<file path="src/rtl/codec_i2s_intf.sv">
// I2S link to the audio codec: clock generation, codec reset sequencing,
// 24-bit ADC deserialisation and 16-bit DAC serialisation.
//
//   state   | meaning
//   --------+-------------------------------------------------------------
//   ST_HOLD | codec held in reset until the first full frame has elapsed
//   ST_WAKE | codec released this frame; received data not yet trusted
//   ST_RUN  | normal operation, vld pulses once per frame
module codec_i2s_intf #(
    parameter int SCLK_LOG2 = 5,
    parameter int IN_W      = 24,
    parameter int OUT_W     = 16
) (
    input  logic              clk,
    input  logic              rst,
    input  logic              SDout,
    input  logic [OUT_W-1:0]  aud_out_lft,
    input  logic [OUT_W-1:0]  aud_out_rght,
    output logic              MCLK,
    output logic              SCLK,
    output logic              LRCLK,
    output logic              codec_rst_n,
    output logic              SDin,
    output logic [IN_W-1:0]   aud_in_lft,
    output logic [IN_W-1:0]   aud_in_rght,
    output logic              vld
);
    localparam int CW = SCLK_LOG2 + 6;
    localparam logic [4:0]           RX_LAST   = 5'(IN_W);
    localparam logic [4:0]           TX_LAST   = 5'(OUT_W);
    localparam logic [SCLK_LOG2-1:0] PH_SAMPLE = {1'b0, {(SCLK_LOG2-1){1'b1}}};
    localparam logic [SCLK_LOG2-1:0] PH_LAST   = '1;

    typedef enum logic [1:0] {ST_HOLD, ST_WAKE, ST_RUN} seq_t;

    seq_t                 state;
    logic [CW-1:0]        cnt;
    logic [4:0]           slot;
    logic [SCLK_LOG2-1:0] phase;
    logic                 half_end;
    logic                 frame_end;
    logic                 rx_take;
    logic [IN_W-1:0]      rx_shift;
    logic [IN_W-1:0]      rx_next;
    logic [IN_W-1:0]      lft_hold;
    logic [OUT_W-1:0]     tx_shift;

    assign slot      = cnt[SCLK_LOG2+4:SCLK_LOG2];
    assign phase     = cnt[SCLK_LOG2-1:0];
    assign half_end  = (cnt[SCLK_LOG2+4:0] == '1);
    assign frame_end = (cnt == '1);

    assign MCLK  = cnt[1];
    assign SCLK  = cnt[SCLK_LOG2-1];
    assign LRCLK = cnt[CW-1];

    // Sample on the last clk before SCLK rises; slot 0 is the I2S delay bit.
    assign rx_take = (phase == PH_SAMPLE) && (slot != 5'd0) && (slot <= RX_LAST);
    assign rx_next = {rx_shift[IN_W-2:0], SDout};

    always_ff @(posedge clk) begin
        if (rst) begin
            cnt         <= '0;
            state       <= ST_HOLD;
            codec_rst_n <= 1'b0;
        end else begin
            cnt <= cnt + CW'(1);
            case (state)
                ST_HOLD: if (frame_end) begin
                    state       <= ST_WAKE;
                    codec_rst_n <= 1'b1;
                end
                ST_WAKE: if (frame_end) state <= ST_RUN;
                ST_RUN:  state <= ST_RUN;
                default: state <= ST_HOLD;
            endcase
        end
    end

    always_ff @(posedge clk) begin
        if (rst) begin
            rx_shift    <= '0;
            lft_hold    <= '0;
            aud_in_lft  <= '0;
            aud_in_rght <= '0;
            vld         <= 1'b0;
        end else begin
            vld <= 1'b0;
            if (rx_take) begin
                rx_shift <= rx_next;
                if (slot == RX_LAST) begin
                    if (!LRCLK) begin
                        lft_hold <= rx_next;
                    end else begin
                        aud_in_lft  <= lft_hold;
                        aud_in_rght <= rx_next;
                        vld         <= (state == ST_RUN);
                    end
                end
            end
        end
    end

    // The output word is latched only at half boundaries, so engine updates
    // mid-half never disturb the word currently on the wire.
    always_ff @(posedge clk) begin
        if (rst) begin
            tx_shift <= '0;
            SDin     <= 1'b0;
        end else if (phase == PH_LAST) begin
            if (half_end) begin
                tx_shift <= LRCLK ? aud_out_lft : aud_out_rght;
                SDin     <= 1'b0;
            end else if (slot < TX_LAST) begin
                SDin     <= tx_shift[OUT_W-1];
                tx_shift <= {tx_shift[OUT_W-2:0], 1'b0};
            end else begin
                SDin <= 1'b0;
            end
        end
    end

endmodule

</file>
<file path="config.mk">
export PLATFORM = ihp-sg13g2
export DESIGN_NAME = codec_i2s_intf
export DESIGN_NICKNAME = d
export VERILOG_FILES = /design/src/rtl/codec_i2s_intf.sv
export SDC_FILE = /design/constraint.sdc
export NUM_CORES = 1
export LEC_CHECK = 0
export BUFFER_PORTS_ARGS = -buffer_cell sg13g2_buf_2
export CORE_MARGIN = 20
export CORE_UTILIZATION = 58
export CTS_BUF_LIST = sg13g2_buf_16
export DETAILED_ROUTE_END_ITERATION = 10
export PLACE_DENSITY = 0.82
export SLEW_MARGIN = 30
export SYNTH_ARGS = -nofsm -noshare
export SYNTH_HDL_FRONTEND = slang
export SYNTH_SLANG_ARGS = --single-unit
</file>
<file path="constraint.sdc">
create_clock -name clk -period 1.6 [get_ports clk]
set_clock_uncertainty 0.1 [all_clocks]
set_input_delay 0.32 -clock clk [delete_from_list [all_inputs] [get_ports clk]]
set_output_delay 0.32 -clock clk [all_outputs]
set_load 0.03 [all_outputs]
</file>
# After elaboration in Yosys (flattened, before gate mapping)
# Index checks and enable logic that the tools add are counted.
totals:
  register_bits: 127
  in_bits: 35
  out_inout_bits: 54
  word_cells: 44
classes:
  addsub: 1
  order_cmp: 2
  eq_ne: 9
  mux: 8
  bitwise: 3
  n_reduce_logical: 11
op_table:
  columns: ["cell", "n"]
  rows:
  - ["$mux W16", 3]
  - ["$add A11 B1 Y11 const B", 1]
  - ["$eq A11 B11 Y1 const B", 1]
  - ["$eq A10 B10 Y1 const B", 1]
  - ["$eq A5 B5 Y1 const B", 2]
  - ["$pmux W2 S3", 1]
  - ["$reduce_and A2 Y1", 3]
  - ["$reduce_and A3 Y1", 2]
  - ["$eq A5 B4 Y1 const B", 1]
  - ["$le A5 B5 Y1 const B", 1]
  - ["$lt A5 B5 Y1 const B", 1]
  - ["$reduce_bool A5 Y1", 1]
  - ["$mux W2", 2]
  - ["$ne A2 B2 Y1 const B", 2]
  - ["$reduce_or A4 Y1", 1]
  - ["$not A1 Y1", 3]
  - ["$eq A2 B1 Y1 const B", 1]
  - ["$eq A2 B2 Y1 const B", 1]
  - ["$logic_and A1 B1 Y1", 2]
  - ["$logic_not A2 Y1", 1]
  - ["$mux W1", 2]
  - ["$reduce_bool A2 Y1", 1]

# Depth between registers and ports, before layout
# Gate-level depths: netlist (run 1).
logic_depth:
  ltp_word: 5
  ltp_mapped: 9
  depth_no_buf: 4

# Worst setup path before layout (run 1)
# No wires, ideal clock.
synth_path:
  path_kind: "reg2reg"
  from: "register cnt[1]"
  to: "register aud_in_lft[17]"
  setup_ns: 0.127
  arrival_ns: 1.102
  required_time_ns: 1.373
  path_slack_ns: 0.271
  stages_incl_launch_ff: 9
  path_buffers: 4
  synth_period_minus_slack_ns: 1.329
  cell_sequence: "dfrbpq_1 > and4_1 > buf_2 > and4_1 > buf_1 > buf_8 > buf_8 > nand2_1 > a21oi_1"
synth_via:
  elab_chain_len: 4
synth_lines:
  columns: ["element", "line", "source"]
  rows:
  - ["from (decl)", "37", "logic [CW-1:0] cnt;"]
  - ["from (signal assigned)", "67", "cnt <= cnt + CW'(1);"]
  - ["$eq A5 B4 Y1", "58", "assign rx_take = (phase == PH_SAMPLE) && (slot != 5'd0) && (slot <= RX_LAST);"]
  - ["$logic_and A1 B1 Y1 (2 in series)", "58", null]
  - ["$reduce_and A3 Y1 (no source line)", null, null]
  - ["to (signal assigned)", "95", "aud_in_lft <= lft_hold;"]
  - ["to (decl)", "24", "output logic [IN_W-1:0] aud_in_lft,"]
# Every way passes these cells.
# A chain may end at the register's enable or synchronous reset.

# Final worst setup path (run 1)
layout_path:
  from: "register cnt[1]"
  to: "register aud_in_rght[22]"
layout_via:
  elab_chain_len: 4
layout_lines:
  columns: ["element", "line", "source"]
  rows:
  - ["$eq A5 B4 Y1", "58", null]
  - ["$logic_and A1 B1 Y1 (2 in series)", "58", null]
  - ["$reduce_and A3 Y1 (no source line)", null, null]
  - ["to (signal assigned)", "96", "aud_in_rght <= rx_next;"]
  - ["to (decl)", "25", "output logic [IN_W-1:0] aud_in_rght,"]
# Every way passes these cells.

==> run_results.csv, run 1 <==
group,metric,value,unit
outcome,status,"complete, but fails checks",
outcome,failed_checks,"max-fanout violations",
cells_and_area,final_cell_area,15900,µm²
timing,min_period_over_period,0.959,
setup_path,crit_chain,"and4_1 > and4_1 > buf_2 > buf_1 > nand2_1 > a21oi_1",
placement,placed_area,13600,µm²
cts,clk_latency,0.28,ns
cts,cts_tree,"done",
synthesis,yosysWarnings,1,
worst_hold_path,holdCritPathClass,"in2reg",
synthesis,synth_top_area_frac,0.518,
synthesis,synth_compound_area_frac,0.154,
cells_and_area,finish.utilization,0.791,
power,power_leakage,0.394,µW
drt,ant_nets,0,
run,maxCapViolCount,0,
timing,setup_tns,0,ns
synthesis,synthTopCellsByCount,"129 x nand2_1, 127 x dfrbpq_1, 58 x o21ai_1, 54 x a21oi_1, 33 x buf_1",
floorplan,die_h,184,µm
cells_and_area,syn_to_final_growth,32.3,%
placement,dp_hpwl,17.1,mm
drt,drt_wl_total,24.5,mm
cts,root_buffer,"buf_16",
cells_and_area,n_fill_cell,752,
setup_path,critical-path-slowest-cell,"and4_1",
setup_path,critPathMaxFanout,8,
drt,viasPerCell,5.99,
synthesis,syn_area,12000,µm²
setup_path,cp.required,1.65,ns
cells_and_area,drive_gt1_frac,0.195,
timing,min_period,1.53,ns
cells_and_area,final_cells,997,
synthesis,ys_ff_latch,127,
synthesis,synthCells,706,
drt,dr.pass1.iters,5,
synthesis,yosysTopAreaCell,"dfrbpq_1",
global_route,grtUsageTotal,0.0983,
cts,clock_path_buffers,3,
synthesis,yosysUniqueCellTypes,34,
drt,drcViolationCount,0,
cells_and_area,nets,1033,
timing,whs,0.123,ns
cts,cts_resized,0,
floorplan,die_w,184,µm
synthesis,ys.flop_type,"dfrbpq_1",
cts,clk_pin_slew_worst_paths,0.02,ns
placement,io_buffers,88,
drt,dr.first_iter.drc_count,425,
floorplan,rows,37,
setup_path,critPathCaptureType,"flip-flop",
timing,finalSetupViolCount,0,
timing,clock.fmax,652,MHz
timing,drv_fanout,1,
synthesis,synth_comb_area_leader,"simple AND/OR/NAND/NOR gates",
synthesis,synth-simple-area-share,0.230,
timing,relSlewSlack,0.903,
synthesis,synth_area_leaders,"dfrbpq_1 52%, nand2_1 7.8%, o21ai_1 4.4%",
setup_path,worstPathArrival,1.58,ns
global_route,grt_pass1_vias,5867,
setup_path,worst_path_most_repeated_cell,"and4_1",
cts,cts_sinks,127,
setup_path,crit_family,"simple AND/OR/NAND/NOR gates",
drt,vias,5968,
timing,max_slew.worst_pin.slew,0.243,ns
cts,cts_max_level,5,
synthesis,ys_seq_area_frac,0.518,
placement,dp_cells,946,
placement,place_congestion,0.534,
global_route,grt_overflow_total,0,
floorplan,core_area,20100,µm²
floorplan,start_util,0.598,
global_route,grt_pass1_wl,38.8,mm
synthesis,synth_xor_area_frac,0.0121,
timing,maxSlewViolCount,0,
synthesis,postSynthAreaPerCell,17.0,µm²
timing,hold_viol,0,
synthesis,synth_mux_area_frac,0.00317,
power,powerDensity,648,nW/µm²
power,ir_drop,6.88,mV
floorplan,ios,89,
setup_path,cp_num_buf_inv,2,
timing,rsz0062_at_grt,"no",
cts,numCtsBuffers,49,
cells_and_area,antennaDiodeCount,0,
global_route,antenna_found_initial,0,
drt,wl_per_cell,24.5,µm
global_route,grt_max_degree,17,
floorplan,die_area,33800,µm²
setup_path,max_stage_delay,0.29,ns
floorplan,n_tap_cell,0,
setup_path,crit_type,"reg2reg",
setup_path,start_kind,"flip-flop",
synthesis,yosysMostFrequentCell,"nand2_1",
## repair_timing
action                                  CTS  global route
endpoints found under the setup margin    0            17
hold buffers                              0             0
setup buffers                             0             1
## through the flow
| step | total power (µW) | setup WS (ns) |
|---|---|---|
| 2_1_floorplan | 4440 | 0.271 |
| 3_3_place_gp | 4480 | 0.133 |
| 3_5_place_dp | 4480 | 0.0591 |
| 4_1_cts | 10300 | 0.0127 |
| 5_1_grt | 10500 | 0.0175 |
| 6_report | 10300 | 0.0660 |
## area by class of cell
class	instances	area, µm²	share of cell area
sequential	127	6220	0.392
tie	127	922	0.0580
clock inverter	1	5.44	0.000343
multi-input combinational	480	4780	0.301
inverter	23	125	0.00788
timing repair buffer	190	1600	0.101
clock buffer	49	2220	0.140
## routing by layer
metal / global-route usage / wire length, µm / vias up / share of wire
Metal1: - / - / 3014 / -
Metal2: 0.270 / 13300 / 2704 / 0.54
Metal3: 0.137 / 9930 / 250 / 0.41
Metal4: 0.00336 / 1230 / 0 / 0.050
Metal5: 0 / 0 / - / 0
## report_power, final
part / internal, µW / switching, µW / total (µW)
sequential: 4320 / 5.42 / 4320
combinational: 48.5 / 93.9 / 143
clock: 4430 / 1410 / 5830
## cells in the final DEF, fill, tap and decap left out, types with 21 or more instances in the layout
master,instances
buf_2,98
dfrbpq_1,127
o21ai_1,58
nor4_1,25
inv_1,24
buf_1,88
a21oi_1,54
nand3b_1,21
nand2_1,129
buf_16,49
a21o_1,23
nor3_1,25
and4_1,23
tiehi,127
## final timing paths
kind	startpoint	endpoint	slack [ns]	cells after the start
max	cnt[1]	aud_in_rght[22]	0.07	6
min	rst	SDin	0.12	2
max reg2reg	cnt[1]	aud_in_rght[22]	0.07	6
min reg2reg	lft_hold[23]	lft_hold[23]	0.19	2
## registers in the layout, indices dropped and copies added (netlist names)
register / flops
aud_in_lft: 24
SDin: 1
state: 2
lft_hold: 24
vld: 1
aud_in_rght: 24
rx_shift: 23
cnt: 11
codec_rst_n: 1
tx_shift: 16
## worst register-to-register path, stage delays in order, from the launching register on
cell	delay (ns)
dfrbpq_1	0.23
and4_1	0.29
and4_1	0.24
buf_2	0.14
buf_1	0.17
nand2_1	0.12
a21oi_1	0.11
## logic make-up (layout without fill, tap and decap cells)
| logic type | count (synthesis) | count (layout) |
|---|---|---|
| compound gates | 172 | 172 |
| simple gates | 296 | 296 |
| buf+inv | 98 | 263 |
| mux | 2 | 2 |
| flops | 127 | 127 |
| other cells | 1 | 127 |
| xor+xnor | 10 | 10 |
Power figures use the tool's default switching activity.
==> run 2, diff against run 1 <==
Settings changed: PLACE_DENSITY 0.82 to 0.94.
==> run 2 against run 1 <==
Effect of this change:
- the flow still finishes with violations (max-fanout violations)
- flip-flop and latch count did not move
- non-clock buffer count up 4
- register-to-register slack worse by 0.03 ns
- global-route usage is 2.3 points higher
- clock-buffer cell count unchanged
- via count grew 14%
- maximum frequency down 2.1%
- sequential power is essentially flat
- power rose by 1.6%
- core utilization rose by 0.51 points
- critical path type unchanged
==> run_results.csv, run 2 (synthesized netlist as in run 1, its figures left out) <==
group,metric,value,unit
timing,maxSlewViolCount,0,
timing,hold_viol,0,
timing,worst_slack,0.0331,ns
cts,root_buffer,"buf_16",
cells_and_area,final_common_cell,"nand2_1",
cells_and_area,drive_gt1_frac,0.206,
run,maxCapViolCount,0,
timing,finalSetupViolCount,0,
timing,max_slew.worst_pin.slew,0.346,ns
setup_path,reg2reg_to,"aud_in_lft[15]",
setup_path,critPathMaxFanout,8,
setup_path,critPathCaptureType,"flip-flop",
placement,io_buffers,88,
floorplan,die_area,33800,µm²
cells_and_area,reg_top3,"aud_in_lft: 24 flops, aud_in_rght: 24 flops, lft_hold: 24 flops",
drt,vias,6813,
power,power_leakage,0.409,µW
global_route,grt_pass1_wl,46.3,mm
setup_path,cp.required,1.65,ns
setup_path,crit_type,"reg2reg",
outcome,failed_checks,"max-fanout violations",
global_route,grt_max_degree,17,
cts,clock_path_buffers,3,
setup_path,crit_start,"cnt[1]",
global_route,grt_overflow_total,0,
cts,clk_pin_slew_worst_paths,0.02,ns
drt,wl_per_cell,32.7,µm
drt,drcViolationCount,0,
drt,viasPerCell,6.81,
cells_and_area,n_fill_cell,658,
cts,clk_latency,0.29,ns
cts,cts_hold_buf,0,
cts,numCtsBuffers,49,
drt,dr.first_iter.drc_count,656,
global_route,antenna_found_initial,0,
floorplan,n_tap_cell,0,
cts,cts_sinks,127,
setup_path,worstPathArrival,1.61,ns
drt,drt_wl_total,32.7,mm
timing,min_period_over_period,0.979,
floorplan,start_util,0.598,
timing,drv_fanout,1,
placement,place_ws,-0.00916,ns
power,ir_drop,13.9,mV
worst_hold_path,holdCritPathClass,"in2reg",
drt,dr.pass1.iters,5,
placement,placed_area,13700,µm²
floorplan,die_w,184,µm
setup_path,start_kind,"flip-flop",
timing,clock.fmax,638,MHz
cells_and_area,antennaDiodeCount,0,
placement,place_congestion,0.563,
setup_path,reg2regPathDepth,7,
setup_path,endpoint,"aud_in_lft[15]",
setup_path,r2r_start,"cnt[1]",
timing,relSlewSlack,0.862,
outcome,status,"complete, but fails checks",
floorplan,rows,37,
placement,dp_hpwl,16.9,mm
timing,min_period,1.57,ns
drt,ant_nets,0,
global_route,grtUsageTotal,0.121,
cells_and_area,syn_to_final_growth,33.1,%
floorplan,die_h,184,µm
floorplan,core_area,20100,µm²
power,powerDensity,654,nW/µm²
cells_and_area,nets,1037,
cts,cts_tree,"done",
cells_and_area,final_cell_mix,"129 x nand2_1, 127 x dfrbpq_1, 127 x tiehi, 102 x buf_2, 84 x buf_1",
setup_path,regToRegSetupSlack,0.03,ns
cts,cts_max_level,5,
cells_and_area,final_cell_area,16000,µm²
global_route,grt_pass1_vias,6362,
floorplan,ios,89,
==> run 2: cell count changes in the layout (fill, tap and decap cells not counted), sizes merged <==
cell | previous run | this run
buf | 239 | 243
==> run 2: report_power, final <==
group / internal (µW) / switching [µW]
registers: 4310 / 5.11
clock network: 4430 / 1560
logic: 46.2 / 108
total: 8790 / 1670
==> run 2: how the worst min path moves through the flow <==
stage	slack, ns	end	start	depth (start not counted)
3_3_place_gp	0.18	lft_hold[2]	lft_hold[2]	2
3_5_place_dp	0.19	lft_hold[2]	lft_hold[2]	2
6_report	0.11	cnt[9]	rst	2
5_1_grt	0.11	cnt[9]	rst	2
2_1_floorplan	0.17	vld	state[1]	2
4_1_cts	0.10	cnt[9]	rst	2
==> run 2: critical path: stages (launching register included) <==
cell      delay (ns)
dfrbpq_1        0.23
and4_1          0.22
buf_1           0.15
nand4_1         0.14
buf_4           0.15
buf_1           0.16
nand2_1         0.13
a21oi_1         0.13
==> run 2: layout make-up <==
cell class | instances | area, µm² | share of cell area
Clock buffer | 49 | 2220 | 0.139
Clock inverter | 1 | 5.44 | 0.000340
Inverter | 23 | 125 | 0.00783
Multi-Input combinational cell | 480 | 4820 | 0.302
Sequential cell | 127 | 6220 | 0.389
Tie cell | 127 | 922 | 0.0577
Timing Repair Buffer | 194 | 1670 | 0.104
==> run 2: metal layers <==
layer,vias up,routed length [µm],global-route usage
Metal1,3023,-,-
Metal2,3189,15600,0.321
Metal3,583,12800,0.167
Metal4,18,4260,0.0165
Metal5,-,87,0
==> run 2: metrics by stage <==
| step | total power [µW] | hold slack [ns] | util | cells | setup TNS [ns] |
|---|---|---|---|---|---|
| after CTS | 10400 | 0.102 | 0.794 | 1001 | 0 |
| after global routing | 10600 | 0.111 | 0.796 | 1001 | -0.0718 |
| after detailed placement | 4480 | 0.187 | 0.682 | 950 | -0.0170 |
| after floorplan | 4440 | 0.173 | - | 832 | 0 |
| after global placement | 4480 | 0.181 | 0.681 | 946 | 0 |
| final | 10500 | 0.115 | 0.796 | 1001 | 0 |
==> run 2: repair_timing <==
action,4_1_cts,5_1_grt
pin swaps,1,0
setup buffers,1,0
resized for setup,2,10
setup endpoints to repair,5,8
==> run 3, diff against run 2 <==
Settings changed: MAX_ROUTING_LAYER from default to Metal4.
==> run 3 against run 2 <==
Effect of this change:
- the run still ends with max-fanout violations unresolved
- critical endpoint unchanged
- core utilization did not move
- critical path type unchanged
- global-route usage is 4.7 points higher
- routed wire length down 0.15%
- clock power hardly changed
- setup slack improved by 0.024 ns
- largest cell class unchanged
- maximum frequency increased by 1.6%
- design area unchanged
- combinational power barely moved
- hold slack lost 0.0029 ns
==> run_results.csv, run 3 (synthesized netlist as in run 1, its figures left out) <==
group,metric,value,unit
worst_hold_path,worstHoldPathCells,2,
cells_and_area,final_cells,1001,
cts,clk_pin_slew_worst_paths,0.02,ns
setup_path,crit_type,"reg2reg",
setup_path,critical-path-slowest-cell,"dfrbpq_1",
floorplan,n_tap_cell,0,
cells_and_area,finish.utilization,0.796,
cts,root_buffer,"buf_16",
drt,ant_nets,0,
timing,hold_viol,0,
drt,viasPerCell,6.84,
outcome,failed_checks,"max-fanout violations",
cts,cts_tree,"done",
setup_path,crit_family,"simple AND/OR/NAND/NOR gates",
power,powerDensity,655,nW/µm²
cells_and_area,syn_to_final_growth,33.1,%
timing,drv_fanout,1,
worst_hold_path,min_to,"cnt[9]",
placement,dp_cells,950,
floorplan,rows,37,
run,maxCapViolCount,0,
power,ir_drop,14.0,mV
floorplan,die_h,184,µm
setup_path,worst_path_most_repeated_cell,"buf_1",
setup_path,crit_start,"cnt[1]",
placement,io_buffers,88,
drt,vias,6842,
placement,placed_area,13700,µm²
drt,dr.first_iter.drc_count,762,
placement,place_congestion,0.703,
worst_hold_path,holdCritPathClass,"in2reg",
setup_path,critPathMaxFanout,8,
cells_and_area,final_cell_mix,"129 x nand2_1, 127 x dfrbpq_1, 127 x tiehi, 102 x buf_2, 84 x buf_1",
cells_and_area,drive_gt1_frac,0.206,
timing,max_slew.worst_pin.slew,0.381,ns
placement,dp_hpwl,16.9,mm
cts,cts_sinks,127,
setup_path,worstPathArrival,1.59,ns
timing,finalSetupViolCount,0,
drt,drt_wl_total,32.7,mm
setup_path,cp_num_buf_inv,3,
cts,clk_latency,0.29,ns
setup_path,reg2regPathDepth,7,
setup_path,crit_chain,"and4_1 > buf_1 > nand4_1 > buf_4 > buf_1 > nand2_1 > a21oi_1",
cells_and_area,regArea,6220,µm²
setup_path,r2r_start,"cnt[1]",
cts,clock_path_buffers,3,
global_route,grt_pass1_vias,6431,
timing,relSlewSlack,0.848,
drt,dr.pass1.iters,5,
cts,cts_max_level,5,
cts,numCtsBuffers,49,
cells_and_area,antennaDiodeCount,0,
timing,min_period_over_period,0.964,
floorplan,die_w,184,µm
floorplan,die_area,33800,µm²
global_route,grt_max_degree,17,
cells_and_area,final_common_cell,"nand2_1",
global_route,grtUsageTotal,0.168,
cells_and_area,reg_top3,"aud_in_lft: 24 flops, aud_in_rght: 24 flops, lft_hold: 24 flops",
timing,setup_tns,0,ns
setup_path,start_kind,"flip-flop",
cells_and_area,final_cell_area,16000,µm²
setup_path,regToRegSetupSlack,0.06,ns
global_route,antenna_found_initial,0,
cells_and_area,n_fill_cell,658,
global_route,grt_pass1_wl,46.4,mm
setup_path,reg2reg_to,"aud_in_lft[15]",
setup_path,cp.required,1.65,ns
drt,drcViolationCount,0,
drt,wl_per_cell,32.7,µm
cts,cts_hold_buf,0,
global_route,grt_overflow_total,0,
timing,maxSlewViolCount,0,
floorplan,core_area,20100,µm²
cells_and_area,nets,1037,
worst_hold_path,hold_start,"rst",
timing,min_period,1.54,ns
setup_path,max_stage_delay,0.23,ns
outcome,status,"complete, but fails checks",
floorplan,start_util,0.598,
floorplan,ios,89,
setup_path,critPathCaptureType,"flip-flop",
cells_and_area,multi_input_area,4820,µm²
power,power_leakage,0.409,µW
timing,clock.fmax,648,MHz
-- run 3: stage by stage --
| step | hold WS, ns | setup WS, ns | power (µW) |
|---|---|---|---|
| 6_report | 0.112 | 0.0576 | 10500 |
| 2_1_floorplan | 0.173 | 0.271 | 4440 |
| 3_5_place_dp | 0.187 | -0.00916 | 4480 |
| 3_3_place_gp | 0.181 | 0.169 | 4480 |
| 5_1_grt | 0.112 | -0.0391 | 10600 |
| 4_1_cts | 0.102 | 0.0422 | 10400 |
-- run 3: worst max-delay path by stage --
stage / slack [ns] / depth (start not counted) / end
floorplan: 0.27 / 8 / aud_in_lft[17]
global placement: 0.17 / 5 / rx_shift[11]
detailed placement: -0.009 / 7 / rx_shift[8]
CTS: 0.04 / 4 / LRCLK
global route: -0.04 / 7 / aud_in_lft[15]
finish: 0.06 / 7 / aud_in_lft[15]
-- run 3: report_power, final --
group / total [µW] / internal [µW] / switching, µW
Sequential: 4320 / 4310 / 5.15
Clock: 5990 / 4430 / 1560
Combinational: 154 / 46.2 / 108
Total: 10500 / 8790 / 1680
-- run 3: area by class of cell --
cell class                 instances  area share
clock buffer                      49       0.139
clock inverter                     1    0.000340
inverter                          23     0.00783
multi-input combinational        480       0.302
sequential                       127       0.389
tie                              127      0.0577
timing repair buffer             194       0.104
-- run 3: routing by layer --
layer	track usage	vias up	routed length (µm)
Metal1	-	3018	-
Metal4	0.0187	0	4500
Metal3	0.167	623	12800
Metal2	0.319	3201	15400
Metal5	-	-	0
-- run 3: timing repair --
item | 4_1_cts | 5_1_grt
setup buffers | 1 | 0
pin swaps | 1 | 0
endpoints found under the setup margin | 5 | 8
resized for setup | 2 | 10
endpoints found under the hold margin | 0 | 0
